--- src/rtl/hci_core_mem_responder.sv ---
// rtl/hci_core_mem_responder.sv - HCI core-side responder in front of a single-port SRAM
//
// Accepts core requests, forwards them to a single-port SRAM with one cycle of
// read latency and returns load responses in grant order through a small
// response buffer so the core may apply backpressure via lrdy_i.
//
// Ports:
//   clk_i, rst_i                      clock, asynchronous active-high reset
//   req_i, gnt_o                      core request / grant handshake
//   add_i, wen_i, data_i, be_i,       byte address, 1=load 0=store, store data,
//   user_i                            byte enables, user sideband
//   lrdy_i                            core ready for a load response
//   r_data_o, r_valid_o, r_opc_o,     load response data / valid / error flag (0)
//   r_user_o                          and user sideband of the originating load
//   mem_req_o, mem_wen_o, mem_add_o,  SRAM strobe, 1=read 0=write, word address,
//   mem_wdata_o, mem_be_o             write data, byte enables
//   mem_rdata_i                       SRAM read data, one cycle after the strobe

module hci_core_mem_responder #(
    parameter int DW     = 32,
    parameter int AW     = 32,
    parameter int BW     = 8,
    parameter int UW     = 1,
    parameter int MEM_AW = 10,
    parameter int DEPTH  = 2
) (
    input  logic                 clk_i,
    input  logic                 rst_i,
    input  logic                 req_i,
    output logic                 gnt_o,
    input  logic [AW-1:0]        add_i,
    input  logic                 wen_i,
    input  logic [DW-1:0]        data_i,
    input  logic [DW/BW-1:0]     be_i,
    input  logic [UW-1:0]        user_i,
    input  logic                 lrdy_i,
    output logic [DW-1:0]        r_data_o,
    output logic                 r_valid_o,
    output logic                 r_opc_o,
    output logic [UW-1:0]        r_user_o,
    output logic                 mem_req_o,
    output logic                 mem_wen_o,
    output logic [MEM_AW-1:0]    mem_add_o,
    output logic [DW-1:0]        mem_wdata_o,
    output logic [DW/BW-1:0]     mem_be_o,
    input  logic [DW-1:0]        mem_rdata_i
);

    localparam int BEW = DW / BW;
    localparam int OFF = $clog2(BEW);
    localparam int OW  = $clog2(DEPTH + 1);
    localparam int PW  = (DEPTH > 1) ? $clog2(DEPTH) : 1;

    logic [OW-1:0] occ;
    logic          inflight;
    logic [UW-1:0] user_q;
    logic [DW-1:0] buf_data [DEPTH];
    logic [UW-1:0] buf_user [DEPTH];
    logic [PW-1:0] head;
    logic [PW-1:0] tail;

    logic          buf_empty;
    logic          pop;
    logic          buf_pop;
    logic          push;
    logic          load_gnt;
    logic [OW:0]   level;

    // Only the word-address slice of add_i reaches the SRAM; the byte offset
    // and any bits above the SRAM range are intentionally dropped.
    logic          unused_add;
    assign unused_add = ^add_i;

    function automatic logic [PW-1:0] ptr_inc(input logic [PW-1:0] p);
        return (p == PW'(DEPTH - 1)) ? '0 : p + 1'b1;
    endfunction

    assign buf_empty = (occ == '0);
    assign pop       = r_valid_o & lrdy_i;
    assign buf_pop   = ~buf_empty & lrdy_i;
    // An inflight response is stored unless it bypasses straight to an accepting core.
    assign push      = inflight & ~(buf_empty & lrdy_i);

    // Slots that will still be held after this cycle's pop; a load is granted
    // only if one more slot is guaranteed for its response.
    assign level    = {1'b0, occ} + (OW+1)'(inflight) - (OW+1)'(pop);
    assign gnt_o    = req_i & (~wen_i | (level < (OW+1)'(DEPTH)));
    assign load_gnt = gnt_o & wen_i;

    assign mem_req_o   = gnt_o;
    assign mem_wen_o   = wen_i;
    assign mem_be_o    = be_i;
    assign mem_wdata_o = data_i;
    assign mem_add_o   = add_i[MEM_AW+OFF-1:OFF];

    assign r_opc_o = 1'b0;

    // Buffered responses are older than the inflight one, so the head wins.
    always_comb begin
        r_valid_o = 1'b0;
        r_data_o  = '0;
        r_user_o  = '0;
        if (!buf_empty) begin
            r_valid_o = 1'b1;
            r_data_o  = buf_data[head];
            r_user_o  = buf_user[head];
        end else if (inflight) begin
            r_valid_o = 1'b1;
            r_data_o  = mem_rdata_i;
            r_user_o  = user_q;
        end
    end

    always_ff @(posedge clk_i or posedge rst_i) begin
        if (rst_i) begin
            occ      <= '0;
            inflight <= 1'b0;
            user_q   <= '0;
            head     <= '0;
            tail     <= '0;
            for (int i = 0; i < DEPTH; i++) begin
                buf_data[i] <= '0;
                buf_user[i] <= '0;
            end
        end else begin
            assert (!(push && !buf_pop && occ == OW'(DEPTH)));
            inflight <= load_gnt;
            if (load_gnt) begin
                user_q <= user_i;
            end
            if (push) begin
                buf_data[tail] <= mem_rdata_i;
                buf_user[tail] <= user_q;
                tail           <= ptr_inc(tail);
            end
            if (buf_pop) begin
                head <= ptr_inc(head);
            end
            occ <= occ + OW'(push) - OW'(buf_pop);
        end
    end

endmodule
--- config.mk ---
export PLATFORM = ihp-sg13g2
export DESIGN_NAME = hci_core_mem_responder
export DESIGN_NICKNAME = d
export VERILOG_FILES = /design/src/rtl/hci_core_mem_responder.sv
export SDC_FILE = /design/constraint.sdc
export NUM_CORES = 1
export LEC_CHECK = 0
export BUFFER_PORTS_ARGS = -buffer_cell sg13g2_buf_2
export CORE_ASPECT_RATIO = 2
export CORE_MARGIN = 20
export CORE_UTILIZATION = 49
export DETAILED_ROUTE_END_ITERATION = 10
export HOLD_SLACK_MARGIN = 0.06
export PLACE_DENSITY = 0.89
export SLEW_MARGIN = 20
export SYNTH_ARGS = -nofsm -noshare
export SYNTH_HDL_FRONTEND = slang
export SYNTH_SLANG_ARGS = --single-unit
export TNS_END_PERCENT = 30
--- constraint.sdc ---
create_clock -name clk_i -period 2.1 [get_ports clk_i]
set_input_delay 0.42 -clock clk_i [delete_from_list [all_inputs] [get_ports clk_i]]
set_output_delay 0.42 -clock clk_i [all_outputs]
set_load 0.01 [all_outputs]
--- ihp-sg13g2_excerpts/config.mk ---
# Excerpt of ihp-sg13g2/config.mk
# A value set with ?= is a default, which the design's own settings replace.
export DONT_USE_CELLS += \
sg13g2_lgcp_1 \
sg13g2_sighold \
sg13g2_slgcp_1 \
sg13g2_dfrbp_2
export IO_PLACER_V ?= Metal2
export IO_PLACER_H ?= Metal3
export MIN_ROUTING_LAYER    ?= Metal2
export MAX_ROUTING_LAYER    ?= Metal5
--- ihp-sg13g2_excerpts/tech.lef ---
# Excerpt of ihp-sg13g2/lef/sg13g2_tech.lef
LAYER Metal2
  TYPE ROUTING ;
  DIRECTION VERTICAL ;
  PITCH 0.48 ;
  WIDTH 0.20 ;
END Metal2
LAYER Metal3
  TYPE ROUTING ;
  DIRECTION HORIZONTAL ;
  PITCH 0.42 ;
  WIDTH 0.20 ;
END Metal3
LAYER Metal4
  TYPE ROUTING ;
  DIRECTION VERTICAL ;
  PITCH 0.48 ;
  WIDTH 0.20 ;
END Metal4
LAYER Metal5
  TYPE ROUTING ;
  DIRECTION HORIZONTAL ;
  PITCH 0.42 ;
  WIDTH 0.20 ;
END Metal5
# Excerpt of ihp-sg13g2/lef/sg13g2_stdcell.lef
SITE CoreSite
  CLASS CORE ;
  SIZE 0.48 BY 3.78 ;
END CoreSite
--- ihp-sg13g2_excerpts/setRC.tcl ---
# Excerpt of ihp-sg13g2/setRC.tcl
# Resistance in kohm and capacitance in pF, per um of wire. Final timing uses extracted values instead.
set_layer_rc -layer Metal2 -resistance 2.53519E-03 -capacitance 1.69121E-04
set_layer_rc -layer Metal3 -resistance 1.54329E-03 -capacitance 1.82832E-04
set_layer_rc -layer Metal4 -resistance 6.31424E-04 -capacitance 1.66454E-04
set_layer_rc -layer Metal5 -resistance 6.84051E-04 -capacitance 8.57431E-05
set_wire_rc -signal -resistance 2.07259E-03 -capacitance 1.73072E-04
set_wire_rc -clock -resistance 2.48603E-03 -capacitance 1.44812E-04
--- ihp-sg13g2_excerpts/cells.lib ---
/* An excerpt, not the whole library; the values are those that the flow read. It holds, for a
   selection of cell families, the type with the most total area after synthesis of run 1. Some
   cells of the worst setup path after synthesis of run 1 are included. Some of that path's arcs
   have their delay table, with only the index points near the path's slews and loads. Further
   tables are examples, with their first few index points only. Other cells, attributes and tables
   are omitted. */
/* ihp-sg13g2/lib/sg13g2_stdcell_typ_1p20V_25C.lib */
library (sg13g2_stdcell_typ_1p20V_25C) {
  delay_model : table_lookup;
  capacitive_load_unit (1,pf);
  leakage_power_unit : "1pW";
  time_unit : "1ns";
  voltage_unit : "1V";
  nom_temperature : 25;
  nom_voltage : 1.2;
  operating_conditions (sg13g2_stdcell_typ_1p20V_25C) {
    process : 1;
    temperature : 25;
    voltage : 1.2;
  }
  power_lut_template (POWER_7x7ds1) {
    variable_1 : input_transition_time;
    variable_2 : total_output_net_capacitance;
  }
  lu_table_template (TIMING_DELAY_7x7ds1) {
    variable_1 : input_net_transition;
    variable_2 : total_output_net_capacitance;
  }
  power_lut_template (passive_POWER_7x1ds1) {
    variable_1 : input_transition_time;
  }
  cell (sg13g2_a21oi_1) {
    area : 9.072;
    cell_leakage_power : 114.477;
    pin (Y) {
      direction : "output";
      function : "!((A1*A2)+B1)";
      timing () {
        related_pin : "A2";
        timing_sense : negative_unate;
        timing_type : combinational;
        cell_rise (TIMING_DELAY_7x7ds1) {
          index_1 ("0.0186, 0.0966, 0.174");
          index_2 ("0.001, 0.0234");
          values ( \
            "0.0549455, 0.186451", \
            "0.0831245, 0.219637", \
            "0.100136, 0.247476" \
          );
        }
      }
    }
    pin (A1) {
      direction : "input";
      capacitance : 0.00301392;
    }
    pin (A2) {
      direction : "input";
      capacitance : 0.00304949;
    }
    pin (B1) {
      direction : "input";
      capacitance : 0.00287829;
    }
  }
  cell (sg13g2_buf_1) {
    area : 7.2576;
    cell_leakage_power : 110.317;
    pin (X) {
      direction : "output";
      function : "A";
      timing () {
        related_pin : "A";
        timing_sense : positive_unate;
        timing_type : combinational;
        cell_rise (TIMING_DELAY_7x7ds1) {
          index_1 ("0.0966, 0.174, 0.3294");
          index_2 ("0.001, 0.0234, 0.039");
          values ( \
            "0.0829743, 0.149228, 0.192875", \
            "0.103788, 0.170779, 0.214343", \
            "0.132908, 0.202704, 0.246186" \
          );
        }
      }
    }
    pin (A) {
      direction : "input";
      capacitance : 0.00226339;
    }
  }
  cell (sg13g2_dfrbpq_1) {
    area : 48.9888;
    cell_leakage_power : 510.516;
    pin (Q) {
      direction : "output";
      function : "IQ";
    }
    pin (CLK) {
      direction : "input";
      capacitance : 0.00276968;
      internal_power () {
        rise_power (passive_POWER_7x1ds1) {
          index_1 ("0.0186, 0.0966");
          values ( \
            "0.0110468, 0.0106605" \
          );
        }
      }
    }
    pin (D) {
      direction : "input";
      capacitance : 0.00141962;
    }
    pin (RESET_B) {
      direction : "input";
      capacitance : 0.00508666;
    }
    ff (IQ,IQN) {
      clear : "RESET_B'";
      clocked_on : "CLK";
      next_state : "D";
    }
  }
  cell (sg13g2_mux2_1) {
    area : 18.144;
    cell_leakage_power : 246.339;
    pin (X) {
      direction : "output";
      function : "(!S*A0)+(S*A1)";
      internal_power () {
        related_pin : "S";
        rise_power (POWER_7x7ds1) {
          index_1 ("0.0186, 0.0966, 0.174");
          index_2 ("0.001, 0.0234");
          values ( \
            "0.00907677, 0.00945737", \
            "0.00898543, 0.00934673", \
            "0.00895423, 0.00924473" \
          );
        }
      }
    }
    pin (A0) {
      direction : "input";
      capacitance : 0.00278055;
    }
    pin (A1) {
      direction : "input";
      capacitance : 0.00288461;
    }
    pin (S) {
      direction : "input";
      capacitance : 0.00505031;
    }
  }
  cell (sg13g2_nand2b_1) {
    area : 9.072;
    pin (Y) {
      direction : "output";
      function : "!(!A_N*B)";
      timing () {
        related_pin : "B";
        timing_sense : negative_unate;
        timing_type : combinational;
        cell_fall (TIMING_DELAY_7x7ds1) {
          index_1 ("0.0186, 0.0966");
          index_2 ("0.001, 0.0234, 0.039");
          values ( \
            "0.0378554, 0.132506, 0.196462", \
            "0.0611691, 0.167966, 0.232847" \
          );
        }
      }
    }
    pin (A_N) {
      direction : "input";
      capacitance : 0.00224218;
    }
    pin (B) {
      direction : "input";
      capacitance : 0.00302537;
    }
  }
  cell (sg13g2_nor2_1) {
    area : 7.2576;
    pin (Y) {
      direction : "output";
      function : "!(A+B)";
      timing () {
        related_pin : "B";
        timing_sense : negative_unate;
        timing_type : combinational;
        cell_fall (TIMING_DELAY_7x7ds1) {
          index_1 ("0.0186, 0.0966");
          index_2 ("0.001, 0.0234");
          values ( \
            "0.0219387, 0.0737406", \
            "0.0431965, 0.119781" \
          );
        }
      }
    }
    pin (A) {
      direction : "input";
      capacitance : 0.00304068;
    }
    pin (B) {
      direction : "input";
      capacitance : 0.00291906;
    }
  }
  cell (sg13g2_o21ai_1) {
    area : 9.072;
    cell_leakage_power : 126.64;
    pin (Y) {
      direction : "output";
      function : "!((A1+A2)*B1)";
    }
    pin (A1) {
      direction : "input";
      capacitance : 0.00337155;
    }
    pin (A2) {
      direction : "input";
      capacitance : 0.0033406;
    }
    pin (B1) {
      direction : "input";
      capacitance : 0.00320963;
    }
  }
}
== Use of the excerpt's cells after synthesis of run 1 ==
{| class="wikitable"
|+ Instances and area
! cell !! count !! area of all instances (µm²)
|-
| dfrbpq_1 || 72 || 3527.2
|-
| mux2_1 || 67 || 1215.6
|-
| buf_1 || 67 || 486.3
|-
| a21oi_1 || 36 || 326.6
|-
| o21ai_1 || 36 || 326.6
|-
| nor2_1 || 2 || 14.5
|-
| nand2b_1 || 1 || 9.1
|-
| types not in the excerpt (14) || 92 || 894.5
|-
| total || 373 || 6800.4
|}

== Cell delays on the worst setup path before layout of run 1 ==
No wires, ideal clock.

* Path type: input to output
* Input arrival: 0.4200 ns

{| class="wikitable"
|+ Arcs
! cell !! pins !! edges !! input slew (ns) !! load (pF) !! arc delay (ns) !! arrival at the output (ns)
|-
| nand2b_1 || B to Y || rise to fall || 0.0000 || 0.0087 || 0.0638 || 0.4838
|-
| a21oi_1 || A2 to Y || fall to rise || 0.0642 || 0.0065 || 0.1046 || 0.5884
|-
| nor2_1 || B to Y || rise to fall || 0.0879 || 0.0055 || 0.0558 || 0.6442
|-
| a21oi_1 || A2 to Y || fall to rise || 0.0389 || 0.0123 || 0.1292 || 0.7734
|-
| buf_1 || A to X || rise to rise || 0.1284 || 0.0100 || 0.1183 || 0.8916
|}

* Arrival: 0.8916 ns
* Data required time: 1.6800 ns
* Path slack: 0.7884 ns

==> out/results.ini, run 1 <==
[grt]
grt.overflow.total=0
track_usage=0.0755
antenna_found_initial=0
metal4_usage=0.00565
grt_start_max_net_pins=17
first_global_vias=2912
grt_pass1_wl_mm=20.7
grt_use_metal2=0.224
busiest_layer=Metal2
grt_use_metal3=0.0919

[floorplan]
initial_core_util=0.504
rows=43
die_w_um=123
io_pins=190
taps=0
core_um2=13500
dieHeight_um=207
dieArea_um2=25500

[placed_design]
place_inst=424
gp_congestion=0.541
io_buffers=74
place_hpwl_mm=10.6
post_dp_cell_area_um2=7240

[power_and_ir_drop]
finalPower_w=0.00591
powerDensity_nw_per_um2=736
ir_worst_vdd_mv=4.34
power_leakage_nw=409

[yosys]
synth-xor-area-share=0.00427
yosys.area_share.simple=0.104
synthTopCellsByCount=dfrbpq_1, buf_1, mux2_1
syn_nets=479
synth.area.mux_share=0.179
synthCells=373
synth_top_flop_cell=dfrbpq_1
yosysTopAreaCellShare=0.519
ys_seq_elements=72
synth-seq-area-share=0.519
ys_warn_count=1
yosysMostFrequentCell=dfrbpq_1
synth_area_um2=6800
synthTopCellsByArea=dfrbpq_1, mux2_1, buf_1, a21oi_1, o21ai_1
synth_comb_area_leader=multiplexers
synth_cell_types=21
avgSynthCellArea_um2=18.2
synthDominantAreaCellType=dfrbpq_1
synth_compound_area_frac=0.0982

[timing]
post-route-min-period_ns=1.91
grt_setup_unrepaired=false
slew_viol_final=0
fin_setup_tns_ns=0
fmax_ghz=0.525
finalHoldViolCount=0
fin_skew_ns=0.00396
drv_fanout=1
tightest_slew_ns=0.376
timing.final.crit_share=0.907
finalSetupViolations=0
slew-limit-headroom=0.850

[critical_path]
cp.arrival_ns=1.49
worstSetupPathType=reg -> out
endpoint_kind=primary output
critPathMaxFanout=7
r2r_cells=5
start_kind=register
worstPathRequired_ns=1.68

[clock_tree]
cts_htree_levels=4
cts_tree=done
cts_max_path_buffers=2
clkLatencyLatePin_ns=0.29
cts_sinks=72
clk_pin_slew_ns=0.03
cts_hold_buf=0
cts_buffers=17
cts_root_buffer=buf_8

[routing]
dr.pass1.iters=4
vias=2913
wire_per_inst_um=30.0
ant_nets=0
drc=0
viasPerCell=6.49
routed_wl_mm=13.5
drt_iter0_drc=181

[job]
max_cap_violations=0

[cells_and_area]
area_delta_synth_final_pct=18.1
layout.cells.non_filler=449
antenna_cells=0
stdcell_area_um2=8030
drive_gt1_frac=0.218
nets=549

[status]
violations=fanout limit
status=finished with violations

[min_path]
hold_class=reg -> reg
whs_path_depth=1

## timing repair
item | in CTS | in global routing
gates resized for setup | 0 | 1
setup buffers | 0 | 0
setup endpoints to repair | 0 | 1
hold endpoints to repair | 0 | 0
## per-layer routing
layer,vias to the layer above,wire [um]
Metal5,-,0
Metal4,0,802
Metal2,1329,7940
Metal3,140,4710
Metal1,1444,-
## critical path, stage by stage (launching register included)
cell and delay (ns):
dfrbpq_1 0.22, nor2_2 0.17, buf_2 0.18, buf_1 0.16
buf_1 0.14, nand3_1 0.12, o21ai_1 0.07, buf_2 0.11
## sequential cells by signal, summed over array words and instances, names as in the netlist
register  cells
buf_user      2
occ           2
inflight      1
buf_data     64
tail          1
user_q        1
head          1
## final cells by class
type	instances	area, um2
clock buffer	17	749
multi-input combinational	220	2620
sequential	72	3530
fill	667	5460
inverter	5	27.2
timing repair buffer	126	1060
tie	1	7.26
clock inverter	8	43.5
## path summary, 6_finish.rpt
path / from / endpoint / slack, ns
min in group asynchronous: rst_i / buf_data[52] / 0.44
min reg2reg: buf_data[36] / buf_data[36] / 0.32
min: buf_data[36] / buf_data[36] / 0.32
max reg2reg: occ[0] / buf_data[45] / 0.64
max in group asynchronous: rst_i / buf_data[1] / 1.13
max: occ[0] / r_data_o[4] / 0.19
## power by group
part           internal (W)  switching [W]  total, W
registers           0.00274       0.000243   0.00299
logic              0.000716       0.000597   0.00131
clock network       0.00115       0.000459   0.00161
total               0.00461        0.00130   0.00591
## cell usage in the layout (no fill, tap or decap)
cell	Yosys	routed
nand3_1	34	34
nor2b_1	35	35
nor2_2	1	1
inv_1	5	13
nand2_2	1	1
a21oi_2	1	1
tielo	1	1
buf_16	0	16
dfrbpq_1	72	72
a21oi_1	36	36
xor2_1	1	1
buf_8	4	1
nand3b_1	1	1
xnor2_1	1	1
o21ai_1	36	36
buf_1	67	48
mux2_1	67	67
and2_1	2	2
nand2_1	1	1
nor2_1	2	2
buf_2	4	78
nand2b_1	1	1
## logic make-up after synthesis
group / count (synthesis)
xor gates and xnor gates: 2
muxes: 67
other: 1
and+or+nand+nor: 78
DFF: 72
AOI/OAI and AO/OA: 73
buffers and inverters: 80
## stage by stage
| step | util | worst slack (ns) | hold slack [ns] |
|---|---|---|---|
| after global routing | 0.595 | 0.00176 | 0.301 |
| after global placement | 0.536 | 0.561 | 0.287 |
| after CTS | 0.595 | 0.132 | 0.311 |
| after detailed placement | 0.536 | 0.472 | 0.303 |
| after floorplan | - | 0.218 | 0.275 |
| final | 0.595 | 0.195 | 0.316 |
Power figures use the tool's default switching activity.
==> run 2: changes to the inputs <==
--- a/config.mk
+++ b/config.mk
@@ -12,6 +12,7 @@
 export DETAILED_ROUTE_END_ITERATION = 10
 export HOLD_SLACK_MARGIN = 0.06
 export PLACE_DENSITY = 0.89
+export REMOVE_ABC_BUFFERS = 1
 export SLEW_MARGIN = 20
 export SYNTH_ARGS = -nofsm -noshare
 export SYNTH_HDL_FRONTEND = slang
==> run 2 against run 1 <==
Net effect:
- the run still ends with fanout limit unresolved
- non-clock buffer count down 2
- fmax grew 6.0%
- via count grew 1.5%
- sequential share of layout area grew 0.080 points
- hold slack lost 0.0012 ns
- global-route usage rose by 0.87 points
- clock skew increased by 0.0079 ns
- flip-flop and latch count stayed put
- sequential power is essentially flat
- cell area shrank 0.18%
- largest cell class unchanged
- largest power group unchanged
- highest routed layer is now Metal5
==> out/results.ini, run 2 (synthesis gave the netlist of run 1 again) <==
[routing]
wl_metal2_mm=7.90  ; was 7.94 mm
ant_nets=0  ; unchanged
drc=0  ; unchanged
vias=2957  ; was 2913
dr.pass1.iters=4  ; unchanged
routed_wl_mm=15.4  ; was 13.5 mm
drt_iter0_drc=111  ; was 181
wl_metal3_mm=6.37  ; was 4.71 mm
wire_per_inst_um=34.5  ; was 30.0 um
viasPerCell=6.62  ; was 6.49
dr_wl_metal4_um=228  ; was 802 um

[floorplan]
core_um2=13500  ; unchanged
dieArea_um2=25500  ; unchanged
initial_core_util=0.504  ; unchanged
die_w_um=123  ; unchanged
io_pins=190  ; unchanged
rows=43  ; unchanged
taps=0  ; unchanged
dieHeight_um=207  ; unchanged

[cells_and_area]
area_delta_synth_final_pct=17.9  ; was 18.1%
layout.cells.non_filler=447  ; was 449
largest_register_ffs=64  ; unchanged
drive_gt1_frac=0.213  ; was 0.218
top_regs=buf_data (64), buf_user (2), occ (2)  ; unchanged
layout_common_cells=buf_2, dfrbpq_1, mux2_1, buf_1  ; unchanged
final_common_cell=buf_2  ; unchanged
nets=547  ; was 549
antenna_cells=0  ; unchanged
largest_register=buf_data  ; unchanged

[critical_path]
path_cells=nor2_2 > buf_1 > buf_1 > nand3_1 > o21ai_1 > buf_2  ; was nor2_2 > buf_2 > buf_1 > buf_1 > nand3_1 > o21ai_1 > buf_2
crit_path_max_incr_delay_ns=0.22  ; about the same
endpoint_kind=primary output  ; unchanged
start_kind=register  ; unchanged
worst-path-buf-inv=3  ; was 4
crit_path_frequent_cell=buf_1
worstPathRequired_ns=1.68  ; about the same
slowest_stage=dfrbpq_1  ; unchanged
crit_family=buffers and inverters  ; unchanged
cp.arrival_ns=1.38  ; was 1.49 ns
worstSetupPathType=reg -> out  ; unchanged
critPathMaxFanout=8  ; was 7

[timing]
tightest_slew_ns=0.337  ; was 0.376 ns
timing.final.crit_share=0.856  ; was 0.907
fmax_ghz=0.556  ; was 0.525 GHz
post-route-min-period_ns=1.80  ; was 1.91 ns
finalSetupViolations=0  ; unchanged
slew_viol_final=0  ; unchanged
grt_setup_unrepaired=false  ; unchanged
fin_skew_ns=0.0119  ; was 0.00396 ns
finalWorstSetupSlack_ns=0.302  ; was 0.195 ns
finalHoldViolCount=0  ; unchanged
drv_fanout=1  ; unchanged
slew-limit-headroom=0.866  ; was 0.850

[grt]
first_global_vias=3085  ; was 2912
grt.overflow.total=0  ; unchanged
antenna_found_initial=0  ; unchanged
grt_start_max_net_pins=17  ; unchanged
grt_pass1_wl_mm=22.5  ; was 20.7 mm
track_usage=0.0842  ; was 0.0755

[status]
status=finished with violations  ; unchanged
violations=fanout limit  ; unchanged

[clock_tree]
cts_max_path_buffers=2  ; unchanged
cts_tree=done  ; unchanged
clkLatencyLatePin_ns=0.30  ; was 0.29 ns
cts_hold_buf=0  ; unchanged
ctsResizeCount=0  ; unchanged
cts_buffers=17  ; unchanged
cts_setup_buffers=0  ; unchanged
clk_pin_slew_ns=0.03  ; about the same
cts_root_buffer=buf_8  ; unchanged
cts_htree_levels=4  ; unchanged
cts_sinks=72  ; unchanged

[job]
max_cap_violations=0  ; unchanged

[min_path]
hold_class=reg -> reg  ; unchanged

[power_and_ir_drop]
power_leakage_nw=403  ; was 409 nW
powerDensity_nw_per_um2=734  ; was 736 nW/um2
ir_worst_vdd_mv=11.8  ; was 4.34 mV

[placed_design]
io_buffers=74  ; unchanged
pre_cts_ws_ns=0.513  ; was 0.472 ns
place_hpwl_mm=12.4  ; was 10.6 mm
place_inst=422  ; was 424
gp_congestion=0.557  ; was 0.541

run 2: final cells by class:
type	instances	area, um2
Tie cell	1	7.26
Sequential cell	72	3530
Fill cell	698	5480
Clock inverter	8	43.5
Clock buffer	17	749
Multi-Input combinational cell	220	2620
Inverter	5	27.2
Timing Repair Buffer	124	1040
run 2: worst register-to-register path, stage by stage, from the launching register on:
cell and delay, ns:
dfrbpq_1 0.29, inv_1 0.10, a21oi_2 0.12, nor2b_1 0.34, buf_1 0.29, mux2_1 0.22
run 2: final timing paths:
kind	start	to	slack [ns]	cells after the start
hold / removal	buf_data[42]	buf_data[42]	0.31	1
max in group asynchronous	rst_i	buf_data[7]	1.09	4
setup reg to reg	inflight	buf_data[57]	0.63	5
hold reg to reg	buf_data[42]	buf_data[42]	0.31	1
min in group asynchronous	rst_i	buf_data[41]	0.47	2
setup / recovery	occ[0]	r_data_o[4]	0.30	6
run 2: per-stage QoR:
stage	TNS, ns	power (W)	hold WS [ns]	utilization	instance area, um2
finish	0	0.00588	0.314	0.594	8020
global route	0	0.00614	0.297	0.594	8020
CTS	0	0.00592	0.311	0.594	8020
detailed placement	0	0.00429	0.295	0.535	7220
global placement	0	0.00420	0.287	0.535	7220
floorplan	-4.14	0.00382	0.275	-	6180
run 2: power by group:
| group | internal, W | switching (W) | total, W |
|---|---|---|---|
| Clock | 0.00115 | 0.000460 | 0.00161 |
| Combinational | 0.000715 | 0.000586 | 0.00130 |
| Sequential | 0.00274 | 0.000229 | 0.00297 |
run 2: layer usage:
metal / track usage / part of all wire
Metal4: 0 / 0.015
Metal5: 0.0177 / 0.059
Metal3: 0.121 / 0.41
Metal2: 0.207 / 0.51
==> run 3: changes to the inputs <==
==> constraint.sdc (replaced) <==
create_clock -name clk_i -period 2.1 [get_ports clk_i]
set_input_delay 0.315 -clock clk_i [delete_from_list [all_inputs] [get_ports clk_i]]
set_output_delay 0.315 -clock clk_i [all_outputs]
set_load 0.01 [all_outputs]
==> run 3 against run 2 <==
Net effect:
- sequential share of layout area grew 0.12 points
- combinational power barely moved
- register-to-register slack gained 0.08 ns
- the run still ends with fanout limit unresolved
- cell area decreased by 0.27%
==> out/results.ini, run 3 (synthesis gave the netlist of run 1 again) <==
[status]
status=finished with violations  ; unchanged
violations=fanout limit  ; unchanged

[clock_tree]
cts_hold_buf=0  ; unchanged
cts_htree_levels=4  ; unchanged
cts_max_path_buffers=2  ; unchanged
cts_root_buffer=buf_8  ; unchanged
cts_sinks=72  ; unchanged
cts_setup_buffers=0  ; unchanged
clk_pin_slew_ns=0.03  ; about the same
cts_buffers=17  ; unchanged
cts_tree=done  ; unchanged
ctsResizeCount=0  ; unchanged
clkLatencyLatePin_ns=0.29  ; was 0.30 ns

[critical_path]
crit_family=buffers and inverters  ; unchanged
critPathMaxFanout=7  ; was 8
slowest_stage=dfrbpq_1  ; unchanged
path_cells=nor2_2 > buf_1 > buf_1 > buf_1 > nand3_1 > o21ai_1 > buf_2  ; was nor2_2 > buf_1 > buf_1 > nand3_1 > o21ai_1 > buf_2
crit_path_frequent_cell=buf_1  ; unchanged
endpoint_kind=primary output  ; unchanged
r2r_setup_slack_ns=0.71  ; was 0.63 ns
worst-path-buf-inv=4  ; was 3
worstSetupPathType=reg -> out  ; unchanged
start_kind=register  ; unchanged
cp.arrival_ns=1.54  ; was 1.38 ns
crit_path_max_incr_delay_ns=0.22  ; about the same
worstPathRequired_ns=1.78  ; was 1.68 ns

[placed_design]
io_buffers=74  ; unchanged
gp_congestion=0.555  ; was 0.557
place_hpwl_mm=12.2  ; was 12.4 mm
place_inst=419  ; was 422
post_dp_cell_area_um2=7200  ; was 7220 um2

[floorplan]
io_pins=190  ; unchanged
rows=43  ; unchanged
taps=0  ; unchanged
initial_core_util=0.504  ; unchanged
core_um2=13500  ; unchanged
dieArea_um2=25500  ; unchanged
dieHeight_um=207  ; unchanged
die_w_um=123  ; unchanged

[min_path]
hold_class=in -> reg  ; was reg -> reg

[cells_and_area]
layout_common_cells=buf_2, dfrbpq_1, mux2_1, buf_1  ; unchanged
layout.cells.non_filler=444  ; was 447
nets=544  ; was 547
regArea_um2=3530  ; unchanged
antenna_cells=0  ; unchanged
stdcell_area_um2=8000  ; was 8020 um2
largest_register=buf_data  ; unchanged
area_delta_synth_final_pct=17.6  ; was 17.9%
multi_input_area_um2=2620  ; unchanged
nFillCells=693  ; was 698
drive_gt1_frac=0.221  ; was 0.213
largest_register_ffs=64  ; unchanged
final_common_cell=buf_2  ; unchanged
top_regs=buf_data (64), buf_user (2), occ (2)  ; unchanged

[power_and_ir_drop]
powerDensity_nw_per_um2=737  ; was 734 nW/um2
ir_worst_vdd_mv=7.27  ; was 11.8 mV
power_leakage_nw=407  ; was 403 nW

[timing]
post-route-min-period_ns=1.86  ; was 1.80 ns
slew_viol_final=0  ; unchanged
timing.final.crit_share=0.884  ; was 0.856
grt_setup_unrepaired=false  ; unchanged
tightest_slew_ns=0.253  ; was 0.337 ns
finalSetupViolations=0  ; unchanged
fmax_ghz=0.539  ; was 0.556 GHz
finalHoldViolCount=0  ; unchanged
drv_fanout=1  ; unchanged
fin_skew_ns=0.00591  ; was 0.0119 ns
slew-limit-headroom=0.899  ; was 0.866

[routing]
dr.pass1.iters=4  ; unchanged
ant_nets=0  ; unchanged
routed_wl_mm=15.6  ; was 15.4 mm
wire_per_inst_um=35.2  ; was 34.5 um
dr_wl_metal4_um=366  ; was 228 um
viasPerCell=6.74  ; was 6.62
wl_metal3_mm=6.53  ; was 6.37 mm
vias=2992  ; was 2957
wl_metal2_mm=7.82  ; was 7.90 mm
drc=0  ; unchanged
drt_iter0_drc=200  ; was 111

[grt]
antenna_found_initial=0  ; unchanged
first_global_vias=3147  ; was 3085
grt.overflow.total=0  ; unchanged
track_usage=0.0869  ; was 0.0842
grt_pass1_wl_mm=23.1  ; was 22.5 mm
grt_start_max_net_pins=17  ; unchanged

[job]
max_cap_violations=0  ; unchanged

run 3: worst paths after layout:
| check | from | end | cells after the start |
|---|---|---|---|
| max | occ[0] | r_data_o[20] | 7 |
| min | user_i | user_q | 2 |
| max reg2reg | inflight | buf_data[43] | 6 |
| min reg2reg | tail | tail | 1 |
| max in group asynchronous | rst_i | buf_data[11] | 4 |
| min in group asynchronous | rst_i | buf_data[17] | 2 |
run 3: per-layer routing:
| layer | vias up | share of wire | track usage |
|---|---|---|---|
| Metal1 | 1436 | - | - |
| Metal2 | 1428 | 0.50 | 0.209 |
| Metal3 | 91 | 0.42 | 0.127 |
| Metal4 | 37 | 0.023 | 0.00264 |
| Metal5 | - | 0.059 | 0.0177 |
run 3: stage by stage:
| step | worst slack (ns) | util | TNS, ns | hold WS, ns | total power (W) |
|---|---|---|---|---|---|
| global route | 0.0986 | 0.592 | 0 | 0.197 | 0.00616 |
| detailed placement | 0.541 | 0.534 | 0 | 0.294 | 0.00427 |
| floorplan | -0.125 | - | -4.14 | 0.275 | 0.00382 |
| finish | 0.245 | 0.592 | 0 | 0.222 | 0.00589 |
| CTS | 0.223 | 0.592 | 0 | 0.208 | 0.00593 |
| global placement | 0.592 | 0.534 | 0 | 0.286 | 0.00420 |
run 3: final cells by class:
class / count / share of cell area
sequential: 72 / 0.441
timing repair buffer: 121 / 0.128
tie: 1 / 0.000908
clock inverter: 8 / 0.00545
inverter: 5 / 0.00340
clock buffer: 17 / 0.0937
multi-input combinational: 220 / 0.328
run 3: where the power goes:
part	internal [W]	switching (W)	total [W]
clock	0.00115	0.000470	0.00162
sequential	0.00274	0.000221	0.00296
combinational	0.000714	0.000592	0.00131
